===== config.mk =====
export PLATFORM = asap7
export DESIGN_NAME = alu_issue_stage
export DESIGN_NICKNAME = d
export VERILOG_FILES = /design/src/rtl/alu_issue_stage.sv
export SDC_FILE = /design/constraint.sdc
export NUM_CORES = 1
export LEC_CHECK = 0
export BUFFER_PORTS_ARGS = -buffer_cell BUFx2_ASAP7_75t_R
export CAP_MARGIN = 15
export CORE_ASPECT_RATIO = 0.75
export CORE_MARGIN = 1
export CORE_UTILIZATION = 51
export CORNER = WC
export DETAILED_ROUTE_END_ITERATION = 7
export PLACE_DENSITY = 0.85
export SLEW_MARGIN = 30
export SYNTH_ARGS = -nofsm -noshare
export SYNTH_HDL_FRONTEND = slang
export SYNTH_SLANG_ARGS = --single-unit

===== constraint.sdc =====
# times in ps, capacitances in fF
create_clock -name clk -period 822 [get_ports clk]
set_input_delay 123.3 -clock clk [delete_from_list [all_inputs] [get_ports clk]]
set_output_delay 123.3 -clock clk [all_outputs]
set_load 0.5 [all_outputs]

===== src/rtl/alu_issue_stage.sv =====
// Two-stage issue/collect wrapper around an external combinational 32-bit ALU.
// S1 drives the ALU input busses; S2 captures the ALU response and resolves branches.
module alu_issue_stage #(
    parameter int WIDTH = 32,
    parameter int TAG_W = 5
) (
    input  logic             clk,
    input  logic             reset,
    input  logic             in_valid,
    output logic             in_ready,
    input  logic [3:0]       in_op,
    input  logic [WIDTH-1:0] in_a,
    input  logic [WIDTH-1:0] in_b,
    input  logic [TAG_W-1:0] in_tag,
    output logic [WIDTH-1:0] alu_a,
    output logic [WIDTH-1:0] alu_b,
    output logic [1:0]       alu_ctl,
    input  logic [WIDTH-1:0] alu_result,
    input  logic             alu_carry,
    input  logic             alu_zero,
    input  logic             alu_ovf,
    input  logic             alu_neg,
    output logic             out_valid,
    input  logic             out_ready,
    output logic [WIDTH-1:0] out_result,
    output logic [3:0]       out_flags,
    output logic             out_is_branch,
    output logic             out_taken,
    output logic             out_illegal,
    output logic [TAG_W-1:0] out_tag
);

    localparam logic [3:0] OP_ADD  = 4'd0;
    localparam logic [3:0] OP_SUB  = 4'd1;
    localparam logic [3:0] OP_XOR  = 4'd2;
    localparam logic [3:0] OP_SLT  = 4'd3;
    localparam logic [3:0] OP_BEQ  = 4'd8;
    localparam logic [3:0] OP_BNE  = 4'd9;
    localparam logic [3:0] OP_BLT  = 4'd12;
    localparam logic [3:0] OP_BGE  = 4'd13;
    localparam logic [3:0] OP_BLTU = 4'd14;
    localparam logic [3:0] OP_BGEU = 4'd15;

    // Stage 1 (issue)
    logic             s1_valid_reg;
    logic [3:0]       s1_op_reg;
    logic [1:0]       s1_ctl_reg;
    logic             s1_branch_reg;
    logic             s1_illegal_reg;
    logic [WIDTH-1:0] s1_a_reg;
    logic [WIDTH-1:0] s1_b_reg;
    logic [TAG_W-1:0] s1_tag_reg;

    // Stage 2 (collect)
    logic             s2_valid_reg;
    logic [WIDTH-1:0] s2_result_reg;
    logic [3:0]       s2_flags_reg;
    logic             s2_branch_reg;
    logic             s2_taken_reg;
    logic             s2_illegal_reg;
    logic [TAG_W-1:0] s2_tag_reg;

    logic             s2_free;
    logic             s1_xfer;
    logic             s1_load;

    logic [1:0]       dec_ctl;
    logic             dec_branch;
    logic             dec_illegal;

    logic             taken_next;
    logic             keep_result;
    logic [WIDTH-1:0] result_next;

    assign s2_free  = !s2_valid_reg || out_ready;
    assign s1_xfer  = s1_valid_reg && s2_free;
    assign in_ready = !s1_valid_reg || s2_free;
    assign s1_load  = in_valid && in_ready;

    always_comb begin
        dec_ctl     = 2'b00;
        dec_branch  = 1'b0;
        dec_illegal = 1'b0;
        case (in_op)
            OP_ADD: dec_ctl = 2'b00;
            OP_SUB: dec_ctl = 2'b10;
            OP_XOR: dec_ctl = 2'b01;
            OP_SLT: dec_ctl = 2'b11;
            OP_BEQ, OP_BNE, OP_BLT, OP_BGE, OP_BLTU, OP_BGEU: begin
                dec_ctl    = 2'b10;
                dec_branch = 1'b1;
            end
            default: dec_illegal = 1'b1;
        endcase
    end

    // Branch conditions use the subtract flags; carry is the unsigned borrow.
    always_comb begin
        taken_next = 1'b0;
        case (s1_op_reg)
            OP_BEQ:  taken_next = alu_zero;
            OP_BNE:  taken_next = !alu_zero;
            OP_BLT:  taken_next = alu_neg ^ alu_ovf;
            OP_BGE:  taken_next = !(alu_neg ^ alu_ovf);
            OP_BLTU: taken_next = alu_carry;
            OP_BGEU: taken_next = !alu_carry;
            default: taken_next = 1'b0;
        endcase
    end

    assign keep_result = !s1_branch_reg && !s1_illegal_reg;

    generate
        for (genvar gi = 0; gi < WIDTH; gi++) begin : g_result_mask
            assign result_next[gi] = alu_result[gi] & keep_result;
        end
    endgenerate

    always_ff @(posedge clk or posedge reset) begin
        if (reset) begin
            s1_valid_reg   <= 1'b0;
            s1_op_reg      <= 4'd0;
            s1_ctl_reg     <= 2'b00;
            s1_branch_reg  <= 1'b0;
            s1_illegal_reg <= 1'b0;
            s1_a_reg       <= '0;
            s1_b_reg       <= '0;
            s1_tag_reg     <= '0;
        end else begin
            if (s1_load) begin
                s1_valid_reg   <= 1'b1;
                s1_op_reg      <= in_op;
                s1_ctl_reg     <= dec_ctl;
                s1_branch_reg  <= dec_branch;
                s1_illegal_reg <= dec_illegal;
                s1_a_reg       <= in_a;
                s1_b_reg       <= in_b;
                s1_tag_reg     <= in_tag;
            end else if (s1_xfer) begin
                s1_valid_reg   <= 1'b0;
            end
        end
    end

    // ALU response is sampled only on the transfer edge, so a stall holds S2 untouched.
    always_ff @(posedge clk or posedge reset) begin
        if (reset) begin
            s2_valid_reg   <= 1'b0;
            s2_result_reg  <= '0;
            s2_flags_reg   <= 4'd0;
            s2_branch_reg  <= 1'b0;
            s2_taken_reg   <= 1'b0;
            s2_illegal_reg <= 1'b0;
            s2_tag_reg     <= '0;
        end else begin
            if (s1_xfer) begin
                s2_valid_reg   <= 1'b1;
                s2_result_reg  <= result_next;
                s2_flags_reg   <= {alu_carry, alu_ovf, alu_neg, alu_zero};
                s2_branch_reg  <= s1_branch_reg;
                s2_taken_reg   <= s1_branch_reg && taken_next;
                s2_illegal_reg <= s1_illegal_reg;
                s2_tag_reg     <= s1_tag_reg;
            end else if (s2_free) begin
                s2_valid_reg   <= 1'b0;
            end
        end
    end

    assign alu_a         = s1_a_reg;
    assign alu_b         = s1_b_reg;
    assign alu_ctl       = s1_ctl_reg;

    assign out_valid     = s2_valid_reg;
    assign out_result    = s2_result_reg;
    assign out_flags     = s2_flags_reg;
    assign out_is_branch = s2_branch_reg;
    assign out_taken     = s2_taken_reg;
    assign out_illegal   = s2_illegal_reg;
    assign out_tag       = s2_tag_reg;

endmodule


==> reports/results.ini, run 1 <==
[global_route]
grtUsageTotal_pct = 10.60
grt_overflow = 0
grt_pass1_vias = 5704
grt_max_degree = 70
grt_pass1_wl_um = 2839

[pwr]
p_per_area_nw_per_um2 = 3613
ir_drop_uv = 1383
total_power_w = 0.0003912
power.leakage_nw = 1051

[sta]
period_share_pct = 75.53
fin_skew_ps = 6.943
worst_slew_pin_slew_ps = 183.9
whs_ps = 15.41
slew_violations = 0
relSlewSlack_pct = 42.53
fin_crit_ps = 620.8
setup_viol = 0
rsz0062_at_grt = false
fmax_ghz = 1.611
tns_ps = 0
hold_viol_final = 0

[setup_path]
crit_chain = OR3x2 > BUFx5 > BUFx2
crit_arrival_ps = 498
slowest_delay_ps = 132
cpMaxStageDelayCell = DFFASRHQNx1
critical_path_class = reg -> out
critPathMaxFanout = 69
cp.required_ps = 699
worstSetupEndpointType = output port
start_kind = flop

[finish]
fin_nets = 1000
antenna_cells = 0
area_delta_synth_final_pct = 35.89
drive_above_1_share_pct = 40.87

[die]
initial_utilization_pct = 52.67
die_height_um = 12.82
die-area_sq_um = 210.7
die_w_um = 16.43
row_count = 39
ioPinCount = 225
coreArea_sq_um = 151.3

[worst_hold_path]
hp-class = in -> async

[cts]
cts_hold_buf = 0
cts_setup_buffers = 0
clk_pin_slew_ps = 21
numCtsBuffers = 17
htreeDepth = 4
cts_tree = done
cts.path.max_buffers = 2
clk_latency_ps = 121
cts-resized-gates = 0
clockRootBuffer = BUFx4
cts_num_sinks = 123

[place]
hpwl_um = 1381
port_buffers = 224
place_congestion = 0.5523

[synthesis]
avgSynthCellArea_sq_um = 0.1467
synth_xor_area_share_pct = 0.4026
syn_inst = 543
synthAdderAreaFrac_pct = 0
yosys.area_share.simple_pct = 7.357
synth_compound_area_share_pct = 23.26
synth_seq_cells = 123
seq_area_frac_synth_pct = 58.53
synth_area_sq_um = 79.67
synth_cell_types = 23
ys_warn_count = 1
synth_comb_area_leader = compound AO/OA/AOI/OAI gates

[routing]
post_drt_wl_per_cell_um = 1.865
wl_um = 1820
drt_iter0_markers = 193
firstDrtPassIters = 4
vias = 6190
drc = 0
via_per_inst = 6.342
ant_nets = 0

[status]
status = complete, no violations

[flow_run]
cap_violations = 0

[synth_stat cells, drive strengths merged]
| library cell | instances | area [sq um] |
|---|---|---|
| OA211 | 1 | 0.1166 |
| OR2 | 1 | 0.08748 |
| AND2 | 1 | 0.08748 |
| NOR2 | 3 | 0.2624 |
| OR4 | 1 | 0.1021 |
| XNOR2 | 2 | 0.3208 |
| TIEHI | 1 | 0.04374 |
| OA21 | 90 | 9.185 |
| OR3 | 7 | 0.6269 |
| NAND2 | 19 | 1.720 |
| AO32 | 1 | 0.1166 |
| AND3 | 34 | 2.974 |
| DFFASRHQN | 123 | 46.63 |
| AO22 | 1 | 0.1312 |
| INV | 120 | 5.249 |
| OAI21 | 2 | 0.2333 |
| BUF | 36 | 3.033 |
| AO21 | 100 | 8.748 |
[worst paths after layout]
kind                            depth (start not counted)                          to  slack [ps]                startpoint
worst min-delay path                                    2  out_result[16]$_DFFE_PP0P_          15                     reset
min in group clk                                        2       out_valid$_DFFE_PP0P_          19                 out_ready
worst min register to register                          1      alu_ctl[0]$_DFFE_PP0P_          84    alu_ctl[0]$_DFFE_PP0P_
max in group asynchronous                               4       alu_a[22]$_DFFE_PP0P_         609                     reset
worst max-delay path                                    3                    in_ready         201  s1_valid_reg$_DFFE_PP0P_
worst max register to register                          6       alu_b[12]$_DFFE_PP0P_         321  s1_valid_reg$_DFFE_PP0P_
[power by group]
part	switching (W)	internal, W
sequential	0.00000691	0.000139
combinational	0.0000431	0.0000505
clock	0.0000530	0.0000972
total	0.000103	0.000287
[cells in the final DEF (no fill, tap or decap), drive strengths merged]
master / netlist / final
NOR2: 3 / 3
BUF: 36 / 265
AO21: 100 / 100
OR3: 7 / 7
AO32: 1 / 1
INV: 120 / 124
OR2: 1 / 1
OA21: 90 / 90
OA211: 1 / 1
OR4: 1 / 1
DFFASRHQN: 123 / 123
AO22: 1 / 1
XNOR2: 2 / 2
TIEHI: 1 / 123
AND2: 1 / 1
NAND2: 19 / 19
OAI21: 2 / 2
AND3: 34 / 34
[cell type report]
| class | instances | area (sq um) |
|---|---|---|
| sequential | 123 | 46.63 |
| fill | 767 | 43.00 |
| multi-input combinational | 263 | 24.71 |
| timing repair buffer | 239 | 18.74 |
| tie | 123 | 5.380 |
| inverter | 120 | 5.293 |
| clock buffer | 26 | 4.928 |
| tap | 78 | 2.274 |
| clock inverter | 4 | 0.3062 |
[layer usage]
layer / GRT usage (%) / part of all wire, % / routed length (um)
M2: 24.95 / 34 / 613
M3: 17.83 / 42 / 764
M4: 6.601 / 20 / 355
M5: 3.971 / 4.7 / 86
M6: 0 / 0 / 0
M7: 0 / 0 / 0
[worst max-delay path: cells and delay by family, from the launching register on]
kind | cells | cell delay, ps
buf+inv | 2 | 137
simple gates | 1 | 77
flops | 1 | 132
[logic make-up after synthesis]
logic type | count (synthesis)
other | 1
and+or+nand+nor | 66
DFF | 123
buffers and inverters | 156
xor gates and xnor gates | 2
AOI/OAI and AO/OA | 195
[through the flow]
step	worst slack [ps]	util [%]	cells	instance area, sq um
global placement	276.2	66.90	937	101.2
floorplan	115.7	-	665	85.00
CTS	213.3	71.23	974	107.7
detailed placement	316.5	67.77	944	102.5
finish	201.2	71.57	976	108.3
global route	186.5	71.57	976	108.3
No activity file was read; power rests on OpenSTA's default activity.
==> run 2: changes to the inputs <==
clock period = 640 ps   (was 822 ps; I/O delays follow)
==> run 2 against run 1 <==
Against the previous run: clock skew is 0.093 ps lower; register-to-register slack worse by 160 ps; largest power group unchanged; die area stayed put.
==> reports/results.ini, run 2 (synthesis results as in run 1) <==
[status]
status = complete, no violations  ; unchanged

[routing]
drt_iter0_markers = 172  ; was 193
routed-wl-m4_um = 378  ; was 355 um
m2Wirelength_um = 602  ; was 613 um
ant_nets = 0  ; unchanged
via_per_inst = 6.308  ; was 6.342
vias = 6239  ; was 6190
firstDrtPassIters = 4  ; unchanged
post_drt_wl_per_cell_um = 1.889  ; was 1.865 um
dr_wl_m3_um = 800  ; was 764 um
drc = 0  ; unchanged
wl_um = 1868  ; was 1820 um

[setup_path]
critPathMaxFanout = 69  ; unchanged
cp.required_ps = 544  ; was 699 ps
cp_num_buf_inv = 2  ; unchanged
cpMaxStageDelayCell = DFFASRHQNx1  ; unchanged
crit_chain = OR3x2 > BUFx5 > BUFx2  ; unchanged
crit_family = buffers and inverters  ; unchanged
start_kind = flop  ; unchanged
worstSetupEndpointType = output port  ; unchanged
crit_arrival_ps = 506  ; was 498 ps
slowest_delay_ps = 130  ; was 132 ps
critical_path_class = reg -> out  ; unchanged

[place]
dpl.cell_count = 940  ; was 944
port_buffers = 224  ; unchanged
placed_area_sq_um = 102.0  ; was 102.5 sq um
place_congestion = 0.5705  ; was 0.5523
hpwl_um = 1339  ; was 1381 um

[cts]
htreeDepth = 4  ; unchanged
numCtsBuffers = 17  ; unchanged
cts_num_sinks = 123  ; unchanged
cts_setup_buffers = 0  ; unchanged
cts_tree = done  ; unchanged
clk_latency_ps = 121  ; about the same
clk_pin_slew_ps = 21  ; about the same
cts.path.max_buffers = 2  ; unchanged
cts-resized-gates = 0  ; unchanged
clockRootBuffer = BUFx4  ; unchanged
cts_hold_buf = 2  ; was 0

[global_route]
grtUsageTotal_pct = 10.74  ; was 10.60%
grt_max_degree = 70  ; unchanged
grt_pass1_wl_um = 2873  ; was 2839 um
grt_overflow = 0  ; unchanged
grt_pass1_vias = 5785  ; was 5704

[finish]
antenna_cells = 0  ; unchanged
fin_nets = 1011  ; was 1000
final_cell_mix = BUFx2 (242), DFFASRHQNx1 (123), TIEHIx1 (123)  ; was BUFx2 (226), DFFASRHQNx1 (123), TIEHIx1 (123)
area_delta_synth_final_pct = 36.82  ; was 35.89%
drive_above_1_share_pct = 41.71  ; was 40.87%
stdcell_count = 989  ; was 976
design_area_sq_um = 109.0  ; was 108.3 sq um
final_common_cell = BUFx2  ; unchanged

[sta]
period_share_pct = 94.12
hold_viol_final = 0  ; unchanged
fmax_ghz = 1.660
relSlewSlack_pct = 36.62  ; was 42.53%
slew_violations = 0  ; unchanged
worst_slew_pin_slew_ps = 202.8  ; was 183.9 ps
rsz0062_at_grt = false  ; unchanged
fin_skew_ps = 6.851  ; was 6.943 ps
setup_viol = 0  ; unchanged
tns_ps = 0  ; unchanged
fin_crit_ps = 602.4

[die]
die-area_sq_um = 210.7  ; unchanged
die_w_um = 16.43  ; unchanged
row_count = 39  ; unchanged
ioPinCount = 225  ; unchanged
coreArea_sq_um = 151.3  ; unchanged
die_height_um = 12.82  ; unchanged
initial_utilization_pct = 52.67  ; unchanged

[pwr]
ir_drop_uv = 2012  ; was 1383 uV
power.leakage_nw = 1059  ; was 1051 nW
p_per_area_nw_per_um2 = 4674  ; was 3613 nW/um^2

[flow_run]
cap_violations = 0  ; unchanged

[worst_hold_path]
hp-class = in -> reg  ; was in -> async

-- run 2: final timing paths --
check / end / slack [ps] / startpoint / cells after the start
max: in_ready / 38 / s1_valid_reg$_DFFE_PP0P_ / 3
min: alu_a[13]$_DFFE_PP0P_ / 8 / in_a[13] / 2
max reg2reg: s1_branch_reg$_DFFE_PP0P_ / 164 / s1_valid_reg$_DFFE_PP0P_ / 4
min reg2reg: alu_ctl[0]$_DFFE_PP0P_ / 84 / alu_ctl[0]$_DFFE_PP0P_ / 1
max in group asynchronous: alu_a[27]$_DFFE_PP0P_ / 457 / reset / 5
min in group asynchronous: out_result[12]$_DFFE_PP0P_ / 16 / reset / 3
-- run 2: worst register-to-register path: stages, from the launching register on --
cell	delay (ps)
DFFASRHQNx1	130
OR3x2	77
NAND2x2	92
BUFx3	91
OA21x2	52
-- run 2: final cells by class --
type / count / area, sq um
clock buffer: 25 / 4.943
clock inverter: 7 / 0.5540
fill: 711 / 42.25
inverter: 120 / 5.307
multi-input combinational: 263 / 24.71
sequential: 123 / 46.63
tap: 78 / 2.274
tie: 123 / 5.380
timing repair buffer: 250 / 19.20
-- run 2: per-layer routing --
| layer | track usage, % | up-vias | share of wire, % |
|---|---|---|---|
| M7 | 0 | - | 0 |
| M1 | - | 2312 | - |
| M6 | 0 | 0 | 0 |
| M3 | 17.89 | 610 | 43 |
| M4 | 7.150 | 110 | 20 |
| M5 | 3.479 | 0 | 4.7 |
| M2 | 25.62 | 3207 | 32 |
-- run 2: metrics by stage --
stage | total power, W | worst slack (ps) | utilization, % | hold slack (ps)
finish | 0.0005095 | 37.63 | 72.06 | 8.346
global route | 0.0005262 | 23.92 | 72.06 | 0.008479
CTS | 0.0005096 | 61.94 | 71.18 | 4.725
detailed placement | 0.0003101 | 163.2 | 67.45 | 82.24
global placement | 0.0003076 | 168.0 | 67.01 | 83.95
floorplan | 0.0002684 | 266.8 | - | 79.03
-- run 2: where the power goes --
group / switching (W) / internal (W)
Clock: 0.0000713 / 0.000128
Combinational: 0.0000559 / 0.0000649
Sequential: 0.00000908 / 0.000179
==> run 3: changes to the inputs <==
REMOVE_ABC_BUFFERS = 1   (was not set)
SLEW_MARGIN = 20   (was 30)
==> run 3 against run 2 <==
Against the previous run: total power decreased by 2.4%; design area decreased by 1.5%; critical path depth unchanged; routed wire length decreased by 2.0%; clock skew decreased by 0.18 ps; global-route usage decreased by 0.18 points; count of clock-buffer cells in the layout decreased by 1; hold slack got worse by 0.75 ps; die area unchanged; cell count decreased by 1.4%; sequential power about the same.
==> reports/results.ini, run 3 (synthesis results as in run 1) <==
[status]
status = complete, no violations  ; unchanged

[setup_path]
worstSetupEndpointType = output port  ; unchanged
crit_arrival_ps = 490  ; was 506 ps
critPathMaxFanout = 69  ; unchanged
start_kind = flop  ; unchanged
cp.required_ps = 544  ; about the same
reg2reg_depth = 5  ; was 4
critical_path_class = reg -> out  ; unchanged

[routing]
via_per_inst = 6.341  ; was 6.308
post_drt_wl_per_cell_um = 1.878  ; was 1.889 um
wl_um = 1831  ; was 1868 um
firstDrtPassIters = 4  ; unchanged
ant_nets = 0  ; unchanged
drt_iter0_markers = 149  ; was 172
drc = 0  ; unchanged
vias = 6182  ; was 6239

[finish]
design_area_sq_um = 107.4  ; was 109.0 sq um
antenna_cells = 0  ; unchanged
final_common_cell = BUFx2  ; unchanged
stdcell_count = 975  ; was 989
final_cell_mix = BUFx2 (229), DFFASRHQNx1 (123), TIEHIx1 (123)  ; was BUFx2 (242), DFFASRHQNx1 (123), TIEHIx1 (123)
drive_above_1_share_pct = 40.80  ; was 41.71%
area_delta_synth_final_pct = 34.81  ; was 36.82%
fin_nets = 997  ; was 1011

[sta]
period_share_pct = 91.64  ; was 94.12%
relSlewSlack_pct = 36.53  ; was 36.62%
hold_viol_final = 0  ; unchanged
slew_violations = 0  ; unchanged
rsz0062_at_grt = false  ; unchanged
fin_crit_ps = 586.5  ; was 602.4 ps
tns_ps = 0  ; unchanged
setup_viol = 0  ; unchanged
worst_slew_pin_slew_ps = 203.1  ; was 202.8 ps
fmax_ghz = 1.705  ; was 1.660 GHz
whs_ps = 7.601  ; was 8.346 ps
fin_skew_ps = 6.672  ; was 6.851 ps

[place]
placed_area_sq_um = 101.4  ; was 102.0 sq um
hpwl_um = 1343  ; was 1339 um
port_buffers = 224  ; unchanged
place_congestion = 0.5504  ; was 0.5705
dpl.cell_count = 938  ; was 940

[cts]
cts_setup_buffers = 0  ; unchanged
clk_pin_slew_ps = 22  ; was 21 ps
cts_tree = done  ; unchanged
cts.path.max_buffers = 2  ; unchanged
numCtsBuffers = 17  ; unchanged
clk_latency_ps = 121  ; about the same
htreeDepth = 4  ; unchanged
cts_num_sinks = 123  ; unchanged
clockRootBuffer = BUFx4  ; unchanged

[die]
die_w_um = 16.43  ; unchanged
die_height_um = 12.82  ; unchanged
ioPinCount = 225  ; unchanged
initial_utilization_pct = 52.67  ; unchanged
die-area_sq_um = 210.7  ; unchanged
row_count = 39  ; unchanged
coreArea_sq_um = 151.3  ; unchanged

[pwr]
p_per_area_nw_per_um2 = 4632  ; was 4674 nW/um^2
power.leakage_nw = 1031  ; was 1059 nW
ir_drop_uv = 2165  ; was 2012 uV

[worst_hold_path]
hp-class = in -> reg  ; unchanged
min_path_cells = 2  ; unchanged

[global_route]
grt_pass1_vias = 5836  ; was 5785
grtUsageTotal_pct = 10.56  ; was 10.74%
grt_max_degree = 70  ; unchanged
grt_overflow = 0  ; unchanged
grt_pass1_wl_um = 2836  ; was 2873 um

[flow_run]
cap_violations = 0  ; unchanged

## run 3: metal layers
layer / global-route usage [%] / vias to the layer above / routed length, um
M1: - / 2284 / -
M2: 23.62 / 3267 / 602
M3: 17.89 / 526 / 780
M4: 7.622 / 105 / 360
M5: 4.030 / 0 / 87
M6: 0 / 0 / 0
M7: 0 / - / 0
## run 3: layout make-up
cell class,count,area (sq um)
inverters,120,5.293
fillers,776,43.86
flip-flops and latches,123,46.63
multi-input cells,263,24.71
tie cells,123,5.380
clock inverters,8,0.6561
well taps,78,2.274
repair buffers,236,17.95
clock buffers,24,4.505
## run 3: critical path, stage by stage (launching register included)
cell and delay [ps]:
DFFASRHQNx1 130, OR3x2 77, BUFx5 74, BUFx2 60
## run 3: where the power goes
| group | leakage (nW) | internal [W] | switching [W] | total (W) |
|---|---|---|---|---|
| clock | 102 | 0.000117 | 0.0000724 | 0.000190 |
| sequential | 302 | 0.000179 | 0.00000882 | 0.000188 |
| combinational | 627 | 0.0000637 | 0.0000554 | 0.000120 |
| total | 1030 | 0.000360 | 0.000137 | 0.000497 |
## run 3: final timing paths
check | startpoint | to | slack, ps
min in group asynchronous | reset | out_result[20]$_DFFE_PP0P_ | 12
max in group asynchronous | reset | alu_a[3]$_DFFE_PP0P_ | 463
hold reg to reg | alu_ctl[0]$_DFFE_PP0P_ | alu_ctl[0]$_DFFE_PP0P_ | 85
setup reg to reg | s1_valid_reg$_DFFE_PP0P_ | alu_ctl[0]$_DFFE_PP0P_ | 153
hold / removal | in_b[16] | alu_b[16]$_DFFE_PP0P_ | 8
setup / recovery | s1_valid_reg$_DFFE_PP0P_ | in_ready | 54
## run 3: metrics by stage
step / util [%] / setup WS [ps] / power (W)
6_report: 71.00 / 53.52 / 0.0004974
5_1_grt: 71.00 / 35.33 / 0.0005134
3_5_place_dp: 67.02 / 158.6 / 0.0003091
3_3_place_gp: 67.02 / 165.1 / 0.0003076
2_1_floorplan: - / -39.03 / 0.0002631
4_1_cts: 70.48 / 61.45 / 0.0004976
## run 3: timing repair
item,in CTS,in global routing
gates resized for setup,0,0
hold buffers,1,2
endpoints found under the hold margin,1,11
